==> src/rtl/logic_unit_pipe.sv <==
// -----------------------------------------------------------------------------
// logic_unit_pipe
//   Registered WIDTH-bit logic lane: applies one of eight bitwise functions to
//   operands A and B, holds the result in a single-entry output register
//   guarded by a valid/ready handshake, and keeps an accumulator that can
//   stand in for operand A so that operations can be chained.
//
//   Opcodes: 0 ~X, 1 ~B, 2 X|B, 3 ~(X|B), 4 X&B, 5 ~(X&B), 6 X^B, 7 ~(X^B)
//   where X = in_acc ? acc : in_a.
//
// Parameters
//   WIDTH     operand/result width in bits (>=1)
//   ACC_INIT  accumulator value after reset and after in_clr
//
// Ports
//   clk        clock, rising-edge
//   rst_n      asynchronous active-low reset
//   in_valid   operand/opcode presented
//   in_ready   block can accept this cycle (!out_valid || out_ready)
//   in_a/in_b  operands
//   in_sel     function select
//   in_acc     use accumulator in place of in_a
//   in_clr     synchronous accumulator clear (wins over a result write)
//   out_valid  result register holds an unconsumed result
//   out_ready  downstream accepts result
//   out_s      result
//   out_sel    opcode that produced out_s
//
// Optional build macro LU_FLAGS_EN adds registered result flags:
//   out_zero (out_s == 0), out_parity (^out_s), out_ones (out_s all ones)
// -----------------------------------------------------------------------------
module logic_unit_pipe #(
   parameter int unsigned           WIDTH    = 8,
   parameter logic [WIDTH-1:0]      ACC_INIT = '0
) (
   input  logic             clk,
   input  logic             rst_n,
   input  logic             in_valid,
   output logic             in_ready,
   input  logic [WIDTH-1:0] in_a,
   input  logic [WIDTH-1:0] in_b,
   input  logic [2:0]       in_sel,
   input  logic             in_acc,
   input  logic             in_clr,
   output logic             out_valid,
   input  logic             out_ready,
   output logic [WIDTH-1:0] out_s,
`ifdef LU_FLAGS_EN
   output logic             out_zero,
   output logic             out_parity,
   output logic             out_ones,
`endif
   output logic [2:0]       out_sel
);

   typedef enum logic [2:0] {
      OP_NOTA = 3'd0,
      OP_NOTB = 3'd1,
      OP_OR   = 3'd2,
      OP_NOR  = 3'd3,
      OP_AND  = 3'd4,
      OP_NAND = 3'd5,
      OP_XOR  = 3'd6,
      OP_XNOR = 3'd7
   } op_e;

   logic             valid_q, valid_d;
   logic [WIDTH-1:0] s_q, s_d;
   logic [2:0]       sel_q, sel_d;
   logic [WIDTH-1:0] acc_q, acc_d;
   logic [WIDTH-1:0] x;
   logic [WIDTH-1:0] f;
   logic             accept;
   logic             pop;

   assign in_ready = !valid_q || out_ready;
   assign accept   = in_valid && in_ready;
   assign pop      = valid_q && out_ready;
   assign x        = in_acc ? acc_q : in_a;

   always_comb begin
      f = '0;
      case (op_e'(in_sel))
         OP_NOTA: f = ~x;
         OP_NOTB: f = ~in_b;
         OP_OR:   f = x | in_b;
         OP_NOR:  f = ~(x | in_b);
         OP_AND:  f = x & in_b;
         OP_NAND: f = ~(x & in_b);
         OP_XOR:  f = x ^ in_b;
         OP_XNOR: f = ~(x ^ in_b);
      endcase
   end

   always_comb begin
      valid_d = valid_q;
      s_d     = s_q;
      sel_d   = sel_q;
      acc_d   = acc_q;
      if (accept) begin
         valid_d = 1'b1;
         s_d     = f;
         sel_d   = in_sel;
         acc_d   = f;
      end else if (pop) begin
         valid_d = 1'b0;
      end
      // Clear is applied after the result write so it takes priority; the
      // operation itself has already used the pre-clear accumulator via x.
      if (in_clr) begin
         acc_d = ACC_INIT;
      end
   end

   always_ff @(posedge clk or negedge rst_n) begin
      if (!rst_n) begin
         valid_q <= 1'b0;
         s_q     <= '0;
         sel_q   <= '0;
         acc_q   <= ACC_INIT;
      end else begin
         valid_q <= valid_d;
         s_q     <= s_d;
         sel_q   <= sel_d;
         acc_q   <= acc_d;
      end
   end

   assign out_valid = valid_q;
   assign out_s     = s_q;
   assign out_sel   = sel_q;

`ifdef LU_FLAGS_EN
   logic zero_q, parity_q, ones_q;

   always_ff @(posedge clk or negedge rst_n) begin
      if (!rst_n) begin
         zero_q   <= 1'b1;
         parity_q <= 1'b0;
         ones_q   <= 1'b0;
      end else if (accept) begin
         zero_q   <= (f == '0);
         parity_q <= ^f;
         ones_q   <= (f == '1);
      end
   end

   assign out_zero   = zero_q;
   assign out_parity = parity_q;
   assign out_ones   = ones_q;
`endif

endmodule

==> config.mk <==
export PLATFORM = ihp-sg13g2
export DESIGN_NAME = logic_unit_pipe
export DESIGN_NICKNAME = d
export VERILOG_FILES = /design/src/rtl/logic_unit_pipe.sv
export SDC_FILE = /design/constraint.sdc
export NUM_CORES = 1
export LEC_CHECK = 0
export BUFFER_PORTS_ARGS = -buffer_cell sg13g2_buf_2
export CAP_MARGIN = 15
export CORE_ASPECT_RATIO = 1.2
export CORE_UTILIZATION = 35
export DETAILED_ROUTE_END_ITERATION = 6
export HOLD_SLACK_MARGIN = 0.08
export PLACE_DENSITY = 0.55
export SYNTH_ARGS = -nofsm -noshare
export SYNTH_HDL_FRONTEND = slang
export SYNTH_SLANG_ARGS = --single-unit
export TNS_END_PERCENT = 10
==> constraint.sdc <==
create_clock -name clk -period 1.1 [get_ports clk]
set_clock_uncertainty 0.05 [all_clocks]
set_input_delay 0.055 -clock clk [delete_from_list [all_inputs] [get_ports clk]]
set_output_delay 0.055 -clock clk [all_outputs]
set_load 0.01 [all_outputs]
# == Yosys cells after proc, flatten, opt, wreduce, memory -nomap -nowiden ==
# Index checks and enable logic that the tools add are counted.
# totals
regBits,20
latch_bits,0
ram_bits,0
romBits,0
input_bits,25
out_inout_bits,13
word_cells,32
memories,0
# classes
n_addsub,0
n_mul,0
div,0
n_lt_le_gt_ge,0
eq_ne,7
shifts,0
muxes,6
bitwise_logic,8
reduce_logical,7
# ops
operator,count
8-bit one-hot mux with 8 select lines,1
8-bit inverter,5
8-bit 2-to-1 mux,3
3-bit equality test (second input constant),4
8-bit AND,1
8-bit OR,1
8-bit bitwise XOR,1
3-bit by 2-bit equality test with 1-bit output (second input constant),2
2-bit nonzero test,2
3-bit by 1-bit equality test with 1-bit output (second input constant),1
3-bit zero test,1
1-bit logical AND,2
1-bit 2-to-1 mux,2
1-bit zero test,1
1-bit logical OR,1

# == Logic depth before layout (Yosys ltp) ==
# Gate-level depths: netlist of run 1.
# logic_depth
ltp_word,6
mapped_depth,7
mapped_depth_nobuf,5

# == Worst setup path after synthesis of run 1 ==
# No wires, ideal clock.
# synth_path
kind,register -> register
start,reg valid_q (netlist: out_valid)
end,reg acc_q[4]
arrival_ns,0.837
slack_ns,0.090
stages_incl_launch_ff,7
period_less_slack_ns,1.010
path_cell_list,dfrbpq_1 -> nand2b_1 -> and2_1 -> buf_1 -> nand4_1 -> or3_1 -> a21oi_1
# synth_between
elab_chain_len,4
# synth_lines
item,line_no,text
"start, declared",67,"logic valid_q, valid_d;"
"start signal, assigned",122,valid_q <= valid_d;
1-bit zero test,76,assign in_ready = !valid_q || out_ready;
1-bit logical OR,76,
net in_ready,39,"output logic in_ready,"
1-bit logical AND,77,assign accept = in_valid && in_ready;
2-bit nonzero test (no source line),--,
"end signal, assigned",120,acc_q <= ACC_INIT;
"end signal, assigned",125,acc_q <= acc_d;
"end, declared",70,"logic [WIDTH-1:0] acc_q, acc_d;"
# The timed path passes the listed nets, and every way through them passes these cells.
# A chain may end at the register's enable or synchronous reset.

# == Worst setup path in the final report of run 1 ==
# layout_path
start,reg acc_q[6]
end,reg acc_q[6]
# layout_between
elab_chain_len,6
# layout_lines
item,line_no,text
8-bit 2-to-1 mux *,79,assign x = in_acc ? acc_q : in_a;
8-bit bitwise XOR (tied with other cells),"90, 91",
8-bit inverter (on tied branches),"91, 87, 89",
8-bit one-hot mux with 8 select lines *,83,case (op_e'(in_sel))
8-bit 2-to-1 mux *,100,if (accept) begin
8-bit 2-to-1 mux *,110,if (in_clr) begin
# Every way passes the cells marked *; elsewhere a longest branch is shown, timed or not. The select of a mux whose other input is x is not followed.

==> results of run 1 <==
==> worst max-delay path, delay by kind of cell (launching register included) <==
family | cells | cell delay (ns)
AND/OR/NAND/NOR | 1 | 0.11
flip-flops | 1 | 0.20
AO/OA/AOI/OAI | 1 | 0.08
multiplexers | 3 | 0.50
==> cell families after synthesis <==
kind of cell / Yosys count / share of synthesized area (%)
buffers and inverters: 21 / 7.32
flip-flops: 20 / 36.2
multiplexers: 22 / 20.4
XOR/XNOR: 7 / 3.76
AO/OA/AOI/OAI: 37 / 15.4
AND/OR/NAND/NOR: 54 / 16.9
==> timing repair <==
item                                   CTS  global route
endpoints found under the hold margin   13             0
hold buffers                             4             0
gates resized for setup                  0             3
setup endpoints to repair                0             3
==> power breakdown <==
group | internal, µW | total [µW] | switching, µW
Sequential | 1090 | 1120 | 29.9
Clock | 167 | 314 | 147
Combinational | 221 | 429 | 209
Total | 1470 | 1860 | 386
==> flip-flops by register name, summed over array words and instances, names as in the netlist <==
name	flops
acc_q	8
out_s	8
out_sel	3
out_valid	1
==> final timing paths <==
check | startpoint | endpoint | slack (ns) | cells after the start
max in group asynchronous | rst_n | out_s[1] | 0.31 | 3
min | in_sel[1] | out_sel[1] | 0.11 | 3
min reg2reg | out_s[2] | out_s[2] | 0.24 | 2
max | acc_q[6] | acc_q[6] | 0.04 | 5
max reg2reg | acc_q[6] | acc_q[6] | 0.04 | 5
min in group asynchronous | rst_n | out_s[4] | 0.41 | 2
==> area by class of cell <==
| type | instances | area, µm² |
|---|---|---|
| fillers | 499 | 4340 |
| multi-input cells | 120 | 1530 |
| flip-flops and latches | 20 | 982 |
| repair buffers | 58 | 535 |
| clock buffers | 5 | 72.6 |
| inverters | 12 | 67.1 |
==> metal layers <==
layer   up-vias  part of all wire (%)  track usage (%)
Metal1      704                     -                -
Metal2      589                    57             13.8
Metal3        6                    43             7.37
Metal4        0                  0.22                0
Metal5        -                     0                0
==> cells in the final DEF (no fill, tap or decap), types with 4 or more instances in the layout <==
cell type,count
buf_2,39
nand2_1,19
dfrbpq_1,19
buf_1,14
inv_1,11
a21oi_1,10
nor2_1,9
mux2_2,8
a21o_1,8
a22oi_1,7
or2_1,7
xnor2_1,7
mux2_1,7
mux4_1,7
a21oi_2,7
nor3_1,7
buf_4,6
o21ai_1,5
nand2b_1,4
dlygate4sd3_1,4
==> per-stage QoR <==
stage	worst slack, ns	instance area [µm²]	instances	power, µW
after floorplan	0.0904	2700	161	1390
after global placement	0.0175	3040	206	1530
after detailed placement	-0.0596	3040	206	1540
after CTS	0.0475	3180	215	1870
after global routing	-0.0131	3190	215	1960
final	0.0380	3190	215	1860
==> results by group, run 1 <==
Synth
  • Post-synth top cells: dfrbpq_1 (20), nand2_1 (19), inv_1 (11)
  • Yosys warning total: 1
  • Synthesized Nets: roughly 190
  • Mapped cell area: 2700 µm²
  • Cell type with the largest total area after synthesis: dfrbpq_1
  • Cell with the most instances after synthesis: dfrbpq_1
  • Post-synthesis cell count: 161
  • Top_reg_cell synth: dfrbpq_1
  • Seq cells post-synth: 20
  • Avg Inst Size Synth: roughly 17 µm²
  • Top cells by area, synth: dfrbpq_1 (36%), mux4_1 (9.9%), mux2_1 (5.4%)
  • Post-synth top area share: 36.2%
  • Post-synth cell types: 27
  • Seq/Total Area, Yosys: 36.2%

Floorplan
  • Core Area: 7530 µm²
  • Number of core rows: 25
  • # Taps: 0
  • Starting Density: 35.9%
  • Die Y: 131 µm
  • Die footprint: around 15000 µm²
  • # IOs: 38
  • Die width: approximately 120 µm

STA
  • Worst-Margin Slew: 0.211 ns
  • Final setup vio count: 0
  • Max-fanout violation count: 0
  • Fmax: 0.942 GHz
  • Final hold violations: 0
  • Period utilization: 96.5%
  • Slew HR: 91.6%
  • Worst hold slack: 0.107 ns
  • Final min period: roughly 1.1 ns
  • TNS Setup: 0 ns
  • Final Max Slew Viols: 0

Critical path
  • CP startpoint kind: register
  • CP Data Required Time: about 1.1 ns
  • CP Capture Type: register
  • Max incr delay on CP: 0.20 ns
  • Crit path max fanout: 5
  • Critical path cell sequence: mux2_2 -> mux2_1 -> mux4_1 -> a21oi_2 -> nor3_1
  • Setup CP Type: register to register
  • Worst path arrival time: 1.06 ns
  • Worst path slowest cell: dfrbpq_2

Clocking
  • CTS tree: built
  • Num CTS Buffers: 5
  • Clk root buf: buf_4
  • CTS max path bufs: 2
  • Worst skew pair latency: roughly 0.18 ns
  • Post-CTS setup buffer count: 0
  • Worst-path clk slew: 0.04 ns
  • H-tree depth reported by CTS: 2
  • Total clock sinks: 20

Global route
  • GRT Util Overall: 5.06%
  • Largest net degree at the start of global routing: 9
  • Global route total overflow: 0
  • Vias in the first global route: 1350
  • Global-route wire length before repair: 8.55 mm
  • Antenna violations before repair: 0

Detailed routing
  • Metal4 Wirelength: 12 µm
  • Routed wl Metal3: 2.29 mm
  • Wire length per cell: 25.0 µm
  • Drt total wl: 5.38 mm
  • DRT Metal2 WL: 3.08 mm
  • Vias per cell: 6.04
  • Drt initial violations: 75
  • DRC Markers: 0
  • Detail Route Antenna Nets: 0
  • Routed via count: 1299
  • First-pass iteration count of the detailed router: 4

Layout
  • Post-Route Utilization: 42.4%
  • Area growth, synth to finish: 18.1%
  • Layout cell share with drive strength beyond 1: 29.3%
  • Final Net Count: between 200 and 250
  • Antenna Cells: 0

Place
  • PortBufs: 37
  • Post-DP HPWL: 4.44 mm
  • GP Congestion: 0.506

Power and ir drop
  • Cell leakage power: 0.281 µW
  • PwrDens: 582 nW/µm²
  • Peak VDD IR: 3.10 mV

Min path
  • Worst min path class: primary input to register

Run
  • Max-Cap Viols: 0

Run status
  • Status: completed
No activity file was read; power rests on OpenSTA's default activity.
==> run 2, diff against run 1 <==
--- a/config.mk
+++ b/config.mk
@@ -12,6 +12,7 @@
 export DETAILED_ROUTE_END_ITERATION = 6
 export HOLD_SLACK_MARGIN = 0.08
 export PLACE_DENSITY = 0.55
+export RECOVER_POWER = 100
 export SYNTH_ARGS = -nofsm -noshare
 export SYNTH_HDL_FRONTEND = slang
 export SYNTH_SLANG_ARGS = --single-unit
==> run 2 against run 1 <==
First-iteration DRC count decreased by 12%. Sequential share of layout area increased by 0.28 points. Global-route usage unchanged. Clock power about the same. Cell area decreased by 0.91%. Register-to-register slack about the same. Largest power group unchanged. Final cell count unchanged. Maximum frequency increased by 0.27%. Critical path type unchanged. Via count increased by 0.85%. Count of clock-buffer cells in the layout unchanged.
==> results by group, run 2 (synthesis results as in run 1) <==
Run status
  • Status: completed

Layout
  • Fill count: 505 (+1.2%)
  • Final std cells w/o fill: 215 (unchanged)
  • Highest-count cells in the layout ignoring fill and taps: buf_1 (29), buf_2 (24), nand2_1 (19), dfrbpq_1 (19), inv_1 (11)
  • Most common cell after layout, fill and taps aside: buf_1
  • Antenna Cells: 0 (unchanged)
  • Area growth, synth to finish: 17.0%
  • Post-Route Utilization: 42.0% (-0.39 points)
  • Final Net Count: 242 (unchanged)
  • Layout cell share with drive strength beyond 1: 21.9% (-7.4 points)
  • Finished Cell Area: 3160 µm² (-0.91%)

STA
  • Setup ws final: 0.0409 ns (+0.00285 ns)
  • Worst hold slack: 0.106 ns (-0.00114 ns)
  • Period utilization: 96.3% (-0.26 points)
  • Fmax: 0.944 GHz (+0.27%)
  • Final min period: 1.06 ns (-0.00285 ns)
  • Slew HR: 91.5% (about the same)
  • Worst-Margin Slew: 0.213 ns (+0.00130 ns)
  • Final Max Slew Viols: 0 (unchanged)
  • Max-fanout violation count: 0 (unchanged)
  • Final hold violations: 0 (unchanged)
  • Final setup vio count: 0 (unchanged)

Power and ir drop
  • Cell leakage power: 0.281 µW (-0.11%)
  • Peak VDD IR: 3.06 mV (-1.3%)
  • Part of the power in registers: 60.6% (+0.6 points)
  • Int Power: 1460 µW (-1.1%)
  • PwrDens: 581 nW/µm² (-0.13%)
  • NetSw: 382 µW (-0.96%)
  • Gate power share: 22.4% (-0.7 points)
  • Clk pwr share: 17.0% (about the same)
  • Sw frac: 20.8% (about the same)

Floorplan
  • Number of core rows: 25 (unchanged)
  • # IOs: 38 (unchanged)
  • Starting Density: 35.9% (unchanged)
  • Die footprint: 15100 µm² (unchanged)
  • Die Y: 131 µm (unchanged)
  • Die width: 115 µm (unchanged)
  • # Taps: 0 (unchanged)
  • Core Area: 7530 µm² (unchanged)

Critical path
  • Register-to-register setup slack: 0.04 ns (about the same)
  • Worst R2R End: acc_q[6]
  • Crit. Startpoint: acc_q[6]
  • Reg2reg start: acc_q[6]
  • CP startpoint kind: register
  • R2R depth: 5 (unchanged)
  • CP Capture Type: register
  • CP endpoint: acc_q[6]
  • Worst path arrival time: 1.06 ns (about the same)
  • Setup CP Type: register to register
  • Crit path max fanout: 5 (unchanged)
  • CP Data Required Time: 1.10 ns (about the same)

Clocking
  • Worst skew pair latency: 0.18 ns (about the same)
  • Num CTS Buffers: 5 (unchanged)
  • Post-CTS setup buffer count: 0 (unchanged)
  • CTS max path bufs: 2 (unchanged)
  • Clk root buf: buf_4
  • Worst-path clk slew: 0.04 ns (about the same)
  • CTS tree: built
  • Total clock sinks: 20 (unchanged)
  • H-tree depth reported by CTS: 2 (unchanged)

Place
  • PortBufs: 37 (unchanged)
  • Post-DP HPWL: 4.44 mm (unchanged)
  • Placed cell area: 3040 µm² (unchanged)
  • GP Congestion: 0.506 (unchanged)
  • DP Cell Count: 206 (unchanged)
  • DP Worst Slack: -0.0596 ns (unchanged)

Global route
  • Global route total overflow: 0 (unchanged)
  • GRT Util Overall: 5.06% (unchanged)
  • Largest net degree at the start of global routing: 9 (unchanged)
  • Vias in the first global route: 1350 (unchanged)
  • Antenna violations before repair: 0 (unchanged)
  • Global-route wire length before repair: 8.55 mm (unchanged)

Detailed routing
  • Wire length per cell: 24.9 µm (-0.43%)
  • Detail Route Antenna Nets: 0 (unchanged)
  • First-pass iteration count of the detailed router: 4 (unchanged)
  • Drt initial violations: 66 (-12%)
  • Routed via count: 1310 (+0.85%)
  • Drt total wl: 5.36 mm (-0.43%)
  • Vias per cell: 6.09 (+0.85%)
  • DRC Markers: 0 (unchanged)

Run
  • Max-Cap Viols: 0 (unchanged)

Min path
  • Worst min path class: primary input to register
run 2: cell count changes in the layout (fill, tap and decap cells not counted):
| cell | previous run | this run |
|---|---|---|
| buf_1 | 14 | 29 |
| mux2_1 | 7 | 8 |
| mux2_2 | 8 | 7 |
| buf_2 | 39 | 24 |
run 2: how the worst min path moves through the flow:
stage	from	end	slack, ns	cells after the start
after floorplan	in_clr	acc_q[4]	0.06	1
after global placement	in_valid	out_valid	0.18	2
after detailed placement	in_valid	out_valid	0.19	2
after CTS	in_sel[1]	out_sel[1]	0.10	3
after global routing	in_sel[1]	out_sel[1]	0.12	3
final	in_sel[1]	out_sel[1]	0.11	3
run 2: stage by stage:
step	TNS, ns	power [µW]
2_1_floorplan	0	1390
3_3_place_gp	0	1530
3_5_place_dp	-0.258	1540
4_1_cts	0	1870
5_1_grt	-0.0131	1940
6_report	0	1840
run 2: power groups by stage:
stage	logic (µW)	clock network, µW	registers (µW)
6_report	413	312	1110
5_1_grt	456	365	1120
4_1_cts	432	326	1110
3_5_place_dp	422	0	1120
3_3_place_gp	407	0	1120
2_1_floorplan	259	0	1130
run 2: layer usage:
layer / routed length [µm] / vias to the layer above / GRT usage [%]
Metal4: 32 / 0 / 0
Metal2: 3040 / 591 / 13.8
Metal1: - / 705 / -
Metal3: 2280 / 14 / 7.37
Metal5: 0 / - / 0
run 2: worst max-delay path, cell delays in order, from the launching register on:
cell	delay, ns
dfrbpq_2	0.19
mux2_2	0.17
mux2_1	0.15
mux4_1	0.18
a21oi_2	0.08
nor3_1	0.11
run 2: cell type report:
cell class                 count  area, µm²  share of cell area [%]
inverter                      12       67.1                    2.12
sequential                    20        982                    31.0
multi-input combinational    120       1530                    48.5
timing repair buffer          58        508                    16.1
clock buffer                   5       72.6                    2.29
run 2: what timing repair did:
| action | CTS | global route |
|---|---|---|
| endpoints found under the hold margin | 13 | 0 |
| endpoints found under the setup margin | 0 | 3 |
| hold buffers | 4 | 0 |
| resized for setup | 0 | 3 |
==> run 3, diff against run 2 <==
--- a/config.mk
+++ b/config.mk
@@ -13,6 +13,7 @@
 export HOLD_SLACK_MARGIN = 0.08
 export PLACE_DENSITY = 0.55
 export RECOVER_POWER = 100
+export SETUP_SLACK_MARGIN = 0.5
 export SYNTH_ARGS = -nofsm -noshare
 export SYNTH_HDL_FRONTEND = slang
 export SYNTH_SLANG_ARGS = --single-unit
==> run 3 against run 2 <==
Sequential cell count unchanged. Final cell count up 2.8%. Routed wire length is 4.7% higher. Count of clock-buffer cells in the layout did not move. Total power up 1.4%. First-iteration DRC count is 38% higher. Hold slack worse by 0.050 ns. Utilization up 0.77 points. Via count up 1.1%. Non-clock buffer count up 6. Sequential power barely moved. Combinational power grew 5%. Largest power group unchanged. Highest routed layer unchanged.
==> results by group, run 3 (synthesis results as in run 1) <==
Clocking
  • Worst-path clk slew: 0.04 ns (about the same)
  • Total clock sinks: 20 (unchanged)
  • Clk root buf: buf_4
  • Worst skew pair latency: 0.19 ns (about the same)
  • Num CTS Buffers: 5 (unchanged)
  • CTS max path bufs: 2 (unchanged)
  • H-tree depth reported by CTS: 2 (unchanged)
  • Cts hold-fix bufs: 1 (-3)
  • CTS tree: built

Detailed routing
  • Drt initial violations: 91 (+38%)
  • Routed via count: 1325 (+1.1%)
  • First-pass iteration count of the detailed router: 4 (unchanged)
  • Vias per cell: 6.00 (-1.6%)
  • DRC Markers: 0 (unchanged)
  • Detail Route Antenna Nets: 0 (unchanged)
  • Wire length per cell: 25.4 µm (+1.8%)
  • Drt total wl: 5.61 mm (+4.7%)

STA
  • Period utilization: 93.7% (-2.6 points)
  • Final hold violations: 0 (unchanged)
  • Max-fanout violation count: 0 (unchanged)
  • Final setup vio count: 0 (unchanged)
  • Fmax: 0.970 GHz (+2.7%)
  • Slew HR: 92.2% (+0.66 points)
  • Final Max Slew Viols: 0 (unchanged)
  • TNS Setup: 0 ns (unchanged)
  • Worst-Margin Slew: 0.196 ns (-0.0165 ns)
  • Final min period: 1.03 ns (-0.0282 ns)
  • RSZ-0062 raised after global routing: true

Run
  • Max-Cap Viols: 0 (unchanged)

Critical path
  • Max incr delay on CP: 0.20 ns (about the same)
  • Largest delay contributor family on the critical path: multiplexers
  • R2R depth: 5 (unchanged)
  • Crit path max fanout: 5 (unchanged)
  • CP Capture Type: register
  • Critical path cell sequence: mux2_1 -> mux2_1 -> mux4_1 -> a21oi_2 -> nor3_2
  • Worst R2R End: acc_q[7]
  • Worst path bufs/invs: 0 (unchanged)
  • CP Data Required Time: 1.12 ns (+0.02 ns)
  • Register-to-register setup slack: 0.07 ns (+0.03 ns)
  • CP Depth: 5 (unchanged)
  • Crit. Startpoint: acc_q[7]
  • CP startpoint kind: register
  • CP endpoint: acc_q[7]
  • Critical Path Most Common Cell: mux2_1
  • Worst path slowest cell: mux4_1
  • Worst path arrival time: 1.05 ns (about the same)
  • Reg2reg start: acc_q[7]
  • Setup CP Type: register to register

Power and ir drop
  • Cell leakage power: 0.279 µW (-0.90%)
  • Peak VDD IR: 4.52 mV (+48%)
  • Final Total Pwr: 1870 µW (+1.4%)
  • PwrDens: 579 nW/µm² (-0.40%)

Layout
  • Final std cells w/o fill: 221 (+2.8%)
  • Antenna Cells: 0 (unchanged)
  • Fill count: 497 (-1.6%)
  • Final Net Count: 248 (+2.5%)
  • Layout cell share with drive strength beyond 1: 24.0% (+2.1 points)
  • Storage cell area: 985 µm² (+0.37%)
  • Post-Route Utilization: 42.8% (+0.77 points)
  • Area of the multi-input gates: 1580 µm² (+2.8%)
  • Area growth, synth to finish: 19.1%
  • Most common cell after layout, fill and taps aside: buf_1
  • Highest-count cells in the layout ignoring fill and taps: buf_1 (38), buf_2 (25), nand2_1 (19)

Floorplan
  • Die Y: 131 µm (unchanged)
  • Die footprint: 15100 µm² (unchanged)
  • Core Area: 7530 µm² (unchanged)
  • # Taps: 0 (unchanged)
  • Die width: 115 µm (unchanged)
  • Starting Density: 35.9% (unchanged)
  • # IOs: 38 (unchanged)
  • Number of core rows: 25 (unchanged)

Place
  • Post-DP HPWL: 4.50 mm (+1.4%)
  • DP Cell Count: 203 (-1.5%)
  • GP Congestion: 0.497 (-1.8%)
  • PortBufs: 37 (unchanged)

Global route
  • Global-route wire length before repair: 8.77 mm (+2.5%)
  • Largest net degree at the start of global routing: 9 (unchanged)
  • Global route total overflow: 0 (unchanged)
  • Vias in the first global route: 1405 (+4.1%)
  • GRT Util Overall: 5.13% (+0.067 points)
  • Antenna violations before repair: 0 (unchanged)

Min path
  • Worst min path class: primary input to register

Run status
  • Status: completed
==> run 3: cell count changes in the layout (fill, tap and decap cells not counted) <==
cell,change
dfrbpq_2,+2
buf_4,-1
a21oi_1,-1
nor3_2,+6
buf_2,+1
mux2_2,-3
buf_1,+9
a21oi_2,+1
dlygate4sd3_1,-3
dfrbpq_1,-2
nor3_1,-6
mux2_1,+3
==> run 3: report_power, final <==
| part | switching, µW | internal (µW) |
|---|---|---|
| Combinational | 223 | 209 |
| Clock | 152 | 167 |
| Sequential | 27.4 | 1090 |
==> run 3: final cells by class <==
cell class / instances / share of cell area [%]
timing repair buffer: 64 / 16.1
sequential: 20 / 30.6
multi-input combinational: 120 / 49.0
clock buffer: 5 / 2.25
inverter: 12 / 2.08
==> run 3: per-stage QoR <==
stage               hold WS, ns  area (µm²)  setup WS [ns]
global placement          0.180        3030         0.0307
CTS                      0.0367        3220         0.0949
detailed placement        0.185        3030        -0.0297
finish                   0.0559        3220         0.0691
floorplan                0.0577        2720          0.169
global route             0.0510        3220         0.0177
==> run 3: repair_timing <==
action | in CTS | in global routing
hold endpoints to repair | 13 | 13
setup buffers | 8 | 4
pin swaps | 5 | 5
gates resized for setup | 8 | 6
setup endpoints to repair | 20 | 23
==> run 3: how the worst min path moves through the flow <==
| stage | start | to | slack (ns) | depth (start not counted) |
|---|---|---|---|---|
| 2_1_floorplan | in_clr | acc_q[4] | 0.06 | 1 |
| 3_3_place_gp | in_valid | out_valid | 0.18 | 2 |
| 3_5_place_dp | in_valid | out_valid | 0.19 | 2 |
| 4_1_cts | in_clr | acc_q[4] | 0.04 | 2 |
| 5_1_grt | in_clr | acc_q[4] | 0.05 | 2 |
| 6_report | in_clr | acc_q[4] | 0.06 | 2 |
==> run 3: routing by layer <==
layer / GRT usage [%] / wire length (µm) / vias up / part of all wire, %
Metal5: 0 / 0 / - / 0
Metal4: 0 / 64 / 0 / 1.1
Metal2: 14.1 / 3270 / 597 / 58
Metal3: 7.37 / 2280 / 14 / 41
Metal1: - / - / 714 / -
